[src/rtl/fifo_arb_pkg.sv]
// Shared constants for the FIFO write-port arbiter: state encoding, owner ids
// and default burst sizing.
package fifo_arb_pkg;

  localparam logic [1:0] IDLE  = 2'b00;
  localparam logic [1:0] OWN_A = 2'b01;
  localparam logic [1:0] OWN_B = 2'b10;

  localparam logic OWNER_A = 1'b0;
  localparam logic OWNER_B = 1'b1;

  localparam int MAX_BURST_DEF = 4;
  localparam int BURST_W_DEF   = 3;

endpackage

[src/rtl/fifo_write_arbiter_burst_counter.sv]
// Burst length counter: synchronous clear (wins over enable), count enable and
// a terminal-count flag raised while the current word would be the burst's last.
module burst_counter
  import fifo_arb_pkg::*;
#(
  parameter int MAX_BURST = MAX_BURST_DEF,
  parameter int BURST_W   = BURST_W_DEF
) (
  input  logic clk,
  input  logic rst,
  input  logic clr,
  input  logic en,
  output logic tc
);

  logic [BURST_W-1:0] cnt;

  always_ff @(posedge clk) begin
    if (rst || clr) begin
      cnt <= '0;
    end else if (en) begin
      cnt <= cnt + 1'b1;
    end
  end

  assign tc = (cnt == BURST_W'(MAX_BURST - 1));

endmodule

[src/rtl/fifo_write_arbiter.sv]
// Round-robin, burst-bounded arbiter sharing one FIFO write port between
// producers A and B. Define FIFO_ARB_PFF_THROTTLE_EN to cap bursts at one word while PFF=1.
module fifo_write_arbiter
  import fifo_arb_pkg::*;
#(
  parameter int DATA_W    = 8,
  parameter int MAX_BURST = MAX_BURST_DEF,
  parameter int BURST_W   = BURST_W_DEF
) (
  input  logic              CLK,
  input  logic              RESET,
  input  logic              REQ_A,
  input  logic [DATA_W-1:0] DIN_A,
  output logic              GNT_A,
  input  logic              REQ_B,
  input  logic [DATA_W-1:0] DIN_B,
  output logic              GNT_B,
  input  logic              FF,
  input  logic              PFF,
  output logic              WE,
  output logic [DATA_W-1:0] DOUT,
  output logic [1:0]        OWNER
);

  logic [1:0] state, state_nxt;
  logic       last, last_nxt;
  logic       tc, limit, last_word, cnt_clr;

  assign GNT_A = (state == OWN_A) & ~FF;
  assign GNT_B = (state == OWN_B) & ~FF;
  assign WE    = ((GNT_A & REQ_A) | (GNT_B & REQ_B)) & ~RESET;
  assign DOUT  = (state == OWN_B) ? DIN_B : DIN_A;
  assign OWNER = state;

`ifdef FIFO_ARB_PFF_THROTTLE_EN
  // Near full every accepted word ends the burst, forcing strict alternation.
  assign limit = tc | PFF;
`else
  logic unused_pff;
  assign unused_pff = PFF;
  assign limit      = tc;
`endif

  assign last_word = WE & limit;

  burst_counter #(
    .MAX_BURST(MAX_BURST),
    .BURST_W  (BURST_W)
  ) u_burst (
    .clk(CLK),
    .rst(RESET),
    .clr(cnt_clr),
    .en (WE),
    .tc (tc)
  );

  always_comb begin
    state_nxt = state;
    last_nxt  = last;
    cnt_clr   = 1'b0;
    case (state)
      IDLE: begin
        cnt_clr = 1'b1;
        if (REQ_A && (!REQ_B || last == OWNER_B)) state_nxt = OWN_A;
        else if (REQ_B)                           state_nxt = OWN_B;
      end
      OWN_A: begin
        if (!REQ_A || last_word) begin
          cnt_clr  = 1'b1;
          last_nxt = OWNER_A;
          if (REQ_B)      state_nxt = OWN_B;
          else if (REQ_A) state_nxt = OWN_A;
          else            state_nxt = IDLE;
        end
      end
      OWN_B: begin
        if (!REQ_B || last_word) begin
          cnt_clr  = 1'b1;
          last_nxt = OWNER_B;
          if (REQ_A)      state_nxt = OWN_A;
          else if (REQ_B) state_nxt = OWN_B;
          else            state_nxt = IDLE;
        end
      end
      default: begin
        cnt_clr   = 1'b1;
        state_nxt = IDLE;
      end
    endcase
  end

  always_ff @(posedge CLK) begin
    if (RESET) begin
      state <= IDLE;
      last  <= OWNER_B;
    end else begin
      state <= state_nxt;
      last  <= last_nxt;
    end
  end

endmodule

[config.mk]
export PLATFORM = asap7
export DESIGN_NAME = fifo_write_arbiter
export DESIGN_NICKNAME = d
export VERILOG_FILES = /design/src/rtl/fifo_arb_pkg.sv /design/src/rtl/fifo_write_arbiter_burst_counter.sv /design/src/rtl/fifo_write_arbiter.sv
export SDC_FILE = /design/constraint.sdc
export NUM_CORES = 1
export LEC_CHECK = 0
export BUFFER_PORTS_ARGS = -buffer_cell BUFx2_ASAP7_75t_R
export CAP_MARGIN = 10
export CORE_MARGIN = 2.5
export CORE_UTILIZATION = 40
export CORNER = WC
export CTS_BUF_LIST = BUFx2_ASAP7_75t_R
export CTS_CLUSTER_DIAMETER = 40
export DETAILED_ROUTE_END_ITERATION = 16
export GPL_TIMING_DRIVEN = 0
export PLACE_DENSITY = 0.74
export REMOVE_ABC_BUFFERS = 1
export SLEW_MARGIN = 20
export SYNTH_ARGS = -nofsm -noshare
export SYNTH_HDL_FRONTEND = slang
export SYNTH_HIERARCHICAL = 1
export SYNTH_MINIMUM_KEEP_SIZE = 0
export SYNTH_SLANG_ARGS = --single-unit
export TNS_END_PERCENT = 100
[constraint.sdc]
# times in ps, capacitances in fF
create_clock -name CLK -period 360 [get_ports CLK]
set_input_delay 36 -clock CLK [delete_from_list [all_inputs] [get_ports CLK]]
set_output_delay 36 -clock CLK [all_outputs]
set_load 5 [all_outputs]
==> impl_metrics.yaml, run 1 <==
floorplan:
  die_h_um: 9.286
  die_x_um: 9.286
  rows: 15
  initial_core_util_pct: 43.07
  io_pins: 35
  coreArea_um2: 17.06
  design.die.area_um2: 86.23
global_route:
  grt_pass1_vias: 755
  grt_max_degree: 14
  gr-usage-all-layers_pct: 3.240
  grt_pass1_wl_um: 349
  grt_overflow: 0
sta:
  tightest_slew_ps: 89.16
  timing.final.crit_period_ps: 359.5
  finalWorstSetupSlack_ps: 0.4754
  clock_skew_ps: 2.539
  fin_crit_sh_pct: 99.87
  finalSetupTns_ps: 0
  slew_headroom_pct: 72.14
  rsz0062_at_grt: "yes"
  final_hold_viol_count: 0
  hold_ws_ps: 31.63
  max_freq_ghz: 2.781
  finalSetupViolations: 0
  slew_viol_final: 0
status:
  run_status: "completed"
drt:
  ant_nets: 0
  drt-initial-drc-count: 7
  vias: 768
  dr.pass1.iters: 3
  wl_per_cell_um: 1.657
  finalWirelength_um: 237
  vias_per_cell: 5.371
  drc: 0
synthesis:
  synthCells: 67
  avgSynthCellArea_um2: 0.1097
  syn_area_um2: 7.348
  netlist.area_leader.share_pct: 23.81
  ys_types: 18
  ys_ff_latch: 6
  ys_top_cells_by_area: "DFFHQNx1 (24%), AND3x1 (18%), AO21x1 (12%)"
  ys_seq_area_share_pct: 23.81
  yosys_warnings: 33
  synth.largest_area_cell: "DFFHQNx1"
pwr:
  p_int_uw: 39.37
  p_switching_uw: 22.41
  pwr-share-clk_pct: 19.6
  p_per_area_nw_per_um2: 5100
  swShare_pct: 36.17
  leakage_nw: 169.7
  max-vdd-ir-drop_mv: 1.502
  seqPwrFrac_pct: 30.4
  combinationalPowerShare_pct: 50.1
finish:
  drive_gt1_share_pct: 60.18
  area_growth_pct: 65.28
  nFillCells: 94
  ff_latch_area_um2: 1.779
  fin_nets: 137
  multiInputGateArea_um2: 5.074
  n_antenna_cell: 0
  fin_util_pct: 71.20
  layout.cells.non_filler: 143
clock_tree:
  cts_tree: "done"
  cts_sinks: 6
  clkTransAtPathRegs_ps: 20
  postCtsHoldBufs: 0
  clock_latency_ps: 53
  cts-buffers-inserted: 3
  cts_max_level: 1
  clk_path_buf_depth: 2
  cts_root_buffer: "BUFx2"
setup_path:
  cp-end-kind: "output pin"
  required_ps: 324
  criticalPathCategory: "reg -> out"
  worst-path-max-fanout: 6
  reg2reg_slack_ps: 2
  startpoint_type: "flip-flop"
  r2r_cells: 6
  arrival_ps: 324
  regToRegStartpoint: "OWNER[0]$_SDFFE_PP0P_"
  r2r-end: "u_burst/cnt[2]$_SDFFE_PP0P_"
hold_path:
  hold_end: "last$_SDFFE_PP1P_"
  min_from: "RESET"
  hold_class: "in -> reg"
  whs_path_depth: 2
run:
  cap_violations: 0
placed_design:
  portBuffers: 33
  gp_congestion: 0.5366
  dpl_worst_slack_ps: -29.78
  place_hpwl_um: 187.9
  placed_cells: 127
## layer usage
metal / GRT usage (%) / up-vias / wire length, um
M3: 6.440 / 44 / 104
M6: 0 / 0 / 0
M2: 4.424 / 373 / 73
M5: 3.063 / 0 / 38
M7: 0 / - / 0
M1: - / 322 / -
M4: 2.145 / 29 / 21
## worst max-delay path by stage
stage,from,end,slack [ps],cells after the start
floorplan,OWNER[0]$_SDFFE_PP0P_,u_burst/cnt[1]$_SDFFE_PP0P_,-50,6
global placement,OWNER[0]$_SDFFE_PP0P_,u_burst/cnt[1]$_SDFFE_PP0P_,-27,6
detailed placement,OWNER[0]$_SDFFE_PP0P_,u_burst/cnt[1]$_SDFFE_PP0P_,-30,6
CTS,OWNER[0]$_SDFFE_PP0P_,DOUT[3],0.3,3
global route,OWNER[0]$_SDFFE_PP0P_,WE,-9,4
finish,OWNER[0]$_SDFFE_PP0P_,WE,0.5,4
## critical path, cell delays in order, from the launching register on
cell      delay [ps]
DFFHQNx2         126
INVx4             27
AND3x4            43
OA21x2            40
BUFx6f            32
## what timing repair did
item | 4_1_cts | 5_1_grt
endpoints found under the hold margin | 0 | 0
setup endpoints to repair | 16 | 12
pin swaps | 1 | 2
cloned | 0 | 1
setup buffers | 6 | 6
resized for setup | 7 | 16
## Yosys cell counts
cell type   n
AND3x1     15
AO21x1     10
DFFHQNx1    6
OA21x2      6
INVx1       5
NAND2x1     4
NOR2x1      4
OAI21x1     3
AND2x2      2
AND3x2      2
BUFx2       2
INVx4       2
AOI211x1    1
AOI21x1     1
BUFx6f      1
NOR2x2      1
OR2x2       1
XNOR2x2     1
## kinds of logic (layout without fill, tap and decap cells)
logic type                count (synthesis)  count (layout)  share of synthesized area [%]
buffers and inverters                    10              56                          9.325
AOI/OAI and AO/OA                        21              21                          28.97
DFF                                       6               6                          23.81
and+or+nand+nor                          29              29                          35.71
xor gates and xnor gates                  1               1                          2.183
## power groups by stage
stage	sequential [mW]	combinational, mW	clock [mW]
after floorplan	0.0193	0.0172	0
final	0.0188	0.0310	0.0121
after global placement	0.0197	0.0249	0
after CTS	0.0184	0.0273	0.0121
after detailed placement	0.0196	0.0250	0
after global routing	0.0188	0.0323	0.0134
## flip-flops by register name, indices dropped and copies added (netlist names)
name / cells
OWNER: 2
u_burst/cnt: 3
last: 1
## placed cells by master, fill, tap and decap left out
master	count
BUFx2	33
AND3x1	15
BUFx3	11
AO21x1	10
OA21x2	6
INVx1	4
NOR2x1	4
DFFHQNx1	4
BUFx6f	4
NAND2x1	3
OAI21x1	3
DFFHQNx2	2
INVx4	2
AND2x2	2
INVx2	2
NAND2x2	1
AND3x4	1
AND3x2	1
AOI211x1	1
OR2x2	1
NOR2x2	1
XNOR2x2	1
AOI21x1	1
## stage by stage
step | power (mW) | instance area, um2
CTS | 0.05790 | 11.15
finish | 0.06194 | 12.15
global placement | 0.04456 | 10.34
floorplan | 0.03656 | 7.057
detailed placement | 0.04460 | 10.34
global route | 0.06447 | 12.15
## layout make-up
class	instances	area share (%)
multi-input combinational	51	41.78
timing repair buffer	45	30.73
sequential	6	14.65
tap	30	7.203
inverter	7	3.361
clock buffer	3	1.801
timing repair inverter	1	0.4802
No activity file was read; power rests on OpenSTA's default activity.
==> inputs of run 2 (changes only) <==
ABC_AREA = 1   (was default)
PLACE_DENSITY = 0.71   (was 0.74)
==> run 2 against run 1 <==
Sequential power rose by 21%. Clock power barely moved. Combinational power rose to 3.0 times the previous value. Synthesized cell count rose by 22%. Global-route usage rose by 0.069 points. Final cell count rose by 11%. First-iteration DRC count rose by 57%. Critical path type unchanged. Highest routed layer unchanged.
==> impl_metrics.yaml, run 2 <==
sta:
  slew_headroom_pct: 78.40
  hold_ws_ps: 25.84
  finalWorstSetupSlack_ps: 0.7765
  timing.final.crit_period_ps: 359.2
  max_freq_ghz: 2.784
  slew_viol_final: 0
  fin_crit_sh_pct: 99.78
  tightest_slew_ps: 69.14
  finalSetupViolations: 0
  final_hold_viol_count: 0
  finalSetupTns_ps: 0
  rsz0062_at_grt: "yes"
  clock_skew_ps: 3.243
synthesis:
  async_flop_share_pct: 0
  netlist.area_leader.share_pct: 19.83
  syn_area_um2: 8.821
  avgSynthCellArea_um2: 0.1076
  ys_ff_latch: 6
  synthCells: 82
  yosys_most_used_dff: "DFFHQNx1"
  synth.largest_area_cell: "DFFHQNx1"
  ys_top_cells_by_area: "DFFHQNx1 (20%), AND3x1 (11%), NOR2x1 (11%)"
  yosys_warnings: 33
  ys_types: 18
  synthTopCellsByCount: "AND3x1 (11), NOR2x1 (11), AO21x1 (10)"
  ys_seq_area_share_pct: 19.83
pwr:
  p_switching_uw: 58.67
  p_int_uw: 68.05
  swShare_pct: 46.23
  power.total_uw: 126.9
  combinationalPowerShare_pct: 72.6
  max-vdd-ir-drop_mv: 3.267
  seqPwrFrac_pct: 17.9
  pwr-share-clk_pct: 9.5
  leakage_nw: 183.6
  p_per_area_nw_per_um2: 9230
drt:
  vias: 807
  wl_m2_um: 117
  dr.pass1.iters: 2
  vias_per_cell: 5.075
  drt-initial-drc-count: 11
  ant_nets: 0
  finalWirelength_um: 263
  wl_per_cell_um: 1.654
  routed-wl-m3_um: 100
  route.m4.wl_um: 32
  drc: 0
setup_path:
  startpoint: "OWNER[1]$_SDFFE_PP0P_"
  arrival_ps: 323
  startpoint_type: "flip-flop"
  cp-end-kind: "output pin"
  r2r-end: "u_burst/cnt[2]$_SDFFE_PP0P_"
  worst-path-max-fanout: 5
  reg2reg_slack_ps: 14
  required_ps: 324
  criticalPathCategory: "reg -> out"
  regToRegStartpoint: "OWNER[1]$_SDFFE_PP0P_"
  r2r_cells: 8
clock_tree:
  cts_sinks: 6
  cts_max_level: 1
  clock_latency_ps: 52
  cts_root_buffer: "BUFx2"
  cts_tree: "done"
  postCtsHoldBufs: 0
  clk_path_buf_depth: 2
  cts-buffers-inserted: 3
  clkTransAtPathRegs_ps: 18
placed_design:
  placed_cell_area_um2: 11.84
  portBuffers: 33
  place_hpwl_um: 212.2
  placed_cells: 144
  gp_congestion: 0.4414
  dpl_worst_slack_ps: -76.19
hold_path:
  hold_class: "in -> reg"
  whs_path_depth: 3
  min_from: "RESET"
  hold_end: "last$_SDFFE_PP1P_"
floorplan:
  rows: 16
  design.die.area_um2: 93.99
  die_h_um: 9.695
  die_x_um: 9.695
  initial_core_util_pct: 43.97
  coreArea_um2: 20.06
  io_pins: 35
finish:
  ff_latch_area_um2: 1.779
  multiInputGateArea_um2: 6.240
  final_common_cell: "BUFx2"
  largest_reg_flops: 3
  drive_gt1_share_pct: 51.18
  fin_nets: 151
  fin_util_pct: 68.53
  layout_common_cells: "BUFx2 (34), AND3x1 (11), AO21x1 (10), NOR2x1 (9)"
  n_antenna_cell: 0
  design_area_um2: 13.75
  area_growth_pct: 55.87
  layout.cells.non_filler: 159
  nFillCells: 116
  regMostFlops: "u_burst/cnt"
global_route:
  grt_max_degree: 11
  grt_pass1_wl_um: 403
  gr-usage-all-layers_pct: 3.309
  grt_overflow: 0
  grt_pass1_vias: 841
status:
  run_status: "completed"
run:
  cap_violations: 0
## run 2: critical path: stages (launching register included)
cell	delay [ps]
DFFHQNx2	98
BUFx6f	38
INVx5	14
BUFx6f	26
AND3x1	34
AO21x1	25
BUFx3	35
## run 2: how the worst max path moves through the flow
stage	to	slack [ps]	depth (start not counted)
5_1_grt	DOUT[2]	-8	6
6_report	DOUT[5]	0.8	6
3_5_place_dp	u_burst/cnt[2]$_SDFFE_PP0P_	-76	8
3_3_place_gp	u_burst/cnt[2]$_SDFFE_PP0P_	-75	8
2_1_floorplan	u_burst/cnt[2]$_SDFFE_PP0P_	-86	8
4_1_cts	DOUT[2]	1	6
## run 2: area by class of cell
class | instances | area share [%]
repair inverters | 1 | 0.4242
multi-input cells | 60 | 45.39
clock buffers | 3 | 1.591
flip-flops and latches | 6 | 12.94
well taps | 32 | 6.787
repair buffers | 44 | 27.68
inverters | 13 | 5.196
## run 2: what timing repair did
item,in CTS,in global routing
setup endpoints to repair,14,10
setup buffers,10,0
gates resized for setup,17,5
pin swaps,1,1
cloned,1,1
## run 2: layer usage
layer	part of all wire (%)	global-route usage, %	vias up
M6	0	0	0
M2	44	7.478	397
M3	38	5.260	44
M1	-	-	355
M7	0	0	-
M5	4.9	1.221	0
M4	12	2.375	11
## run 2: cell families after synthesis
family / share of synthesized area (%)
AO/OA/AOI/OAI: 23.14
buffers and inverters: 11.40
flip-flops: 19.83
AND/OR/NAND/NOR: 45.62
## run 2: power by group through the flow
stage               registers [mW]  logic [mW]  clock network, mW
detailed placement          0.0260      0.0683                  0
CTS                         0.0227      0.0894             0.0121
global route                0.0229      0.0962             0.0127
finish                      0.0228      0.0921             0.0120
floorplan                   0.0253      0.0519                  0
global placement            0.0261      0.0679                  0
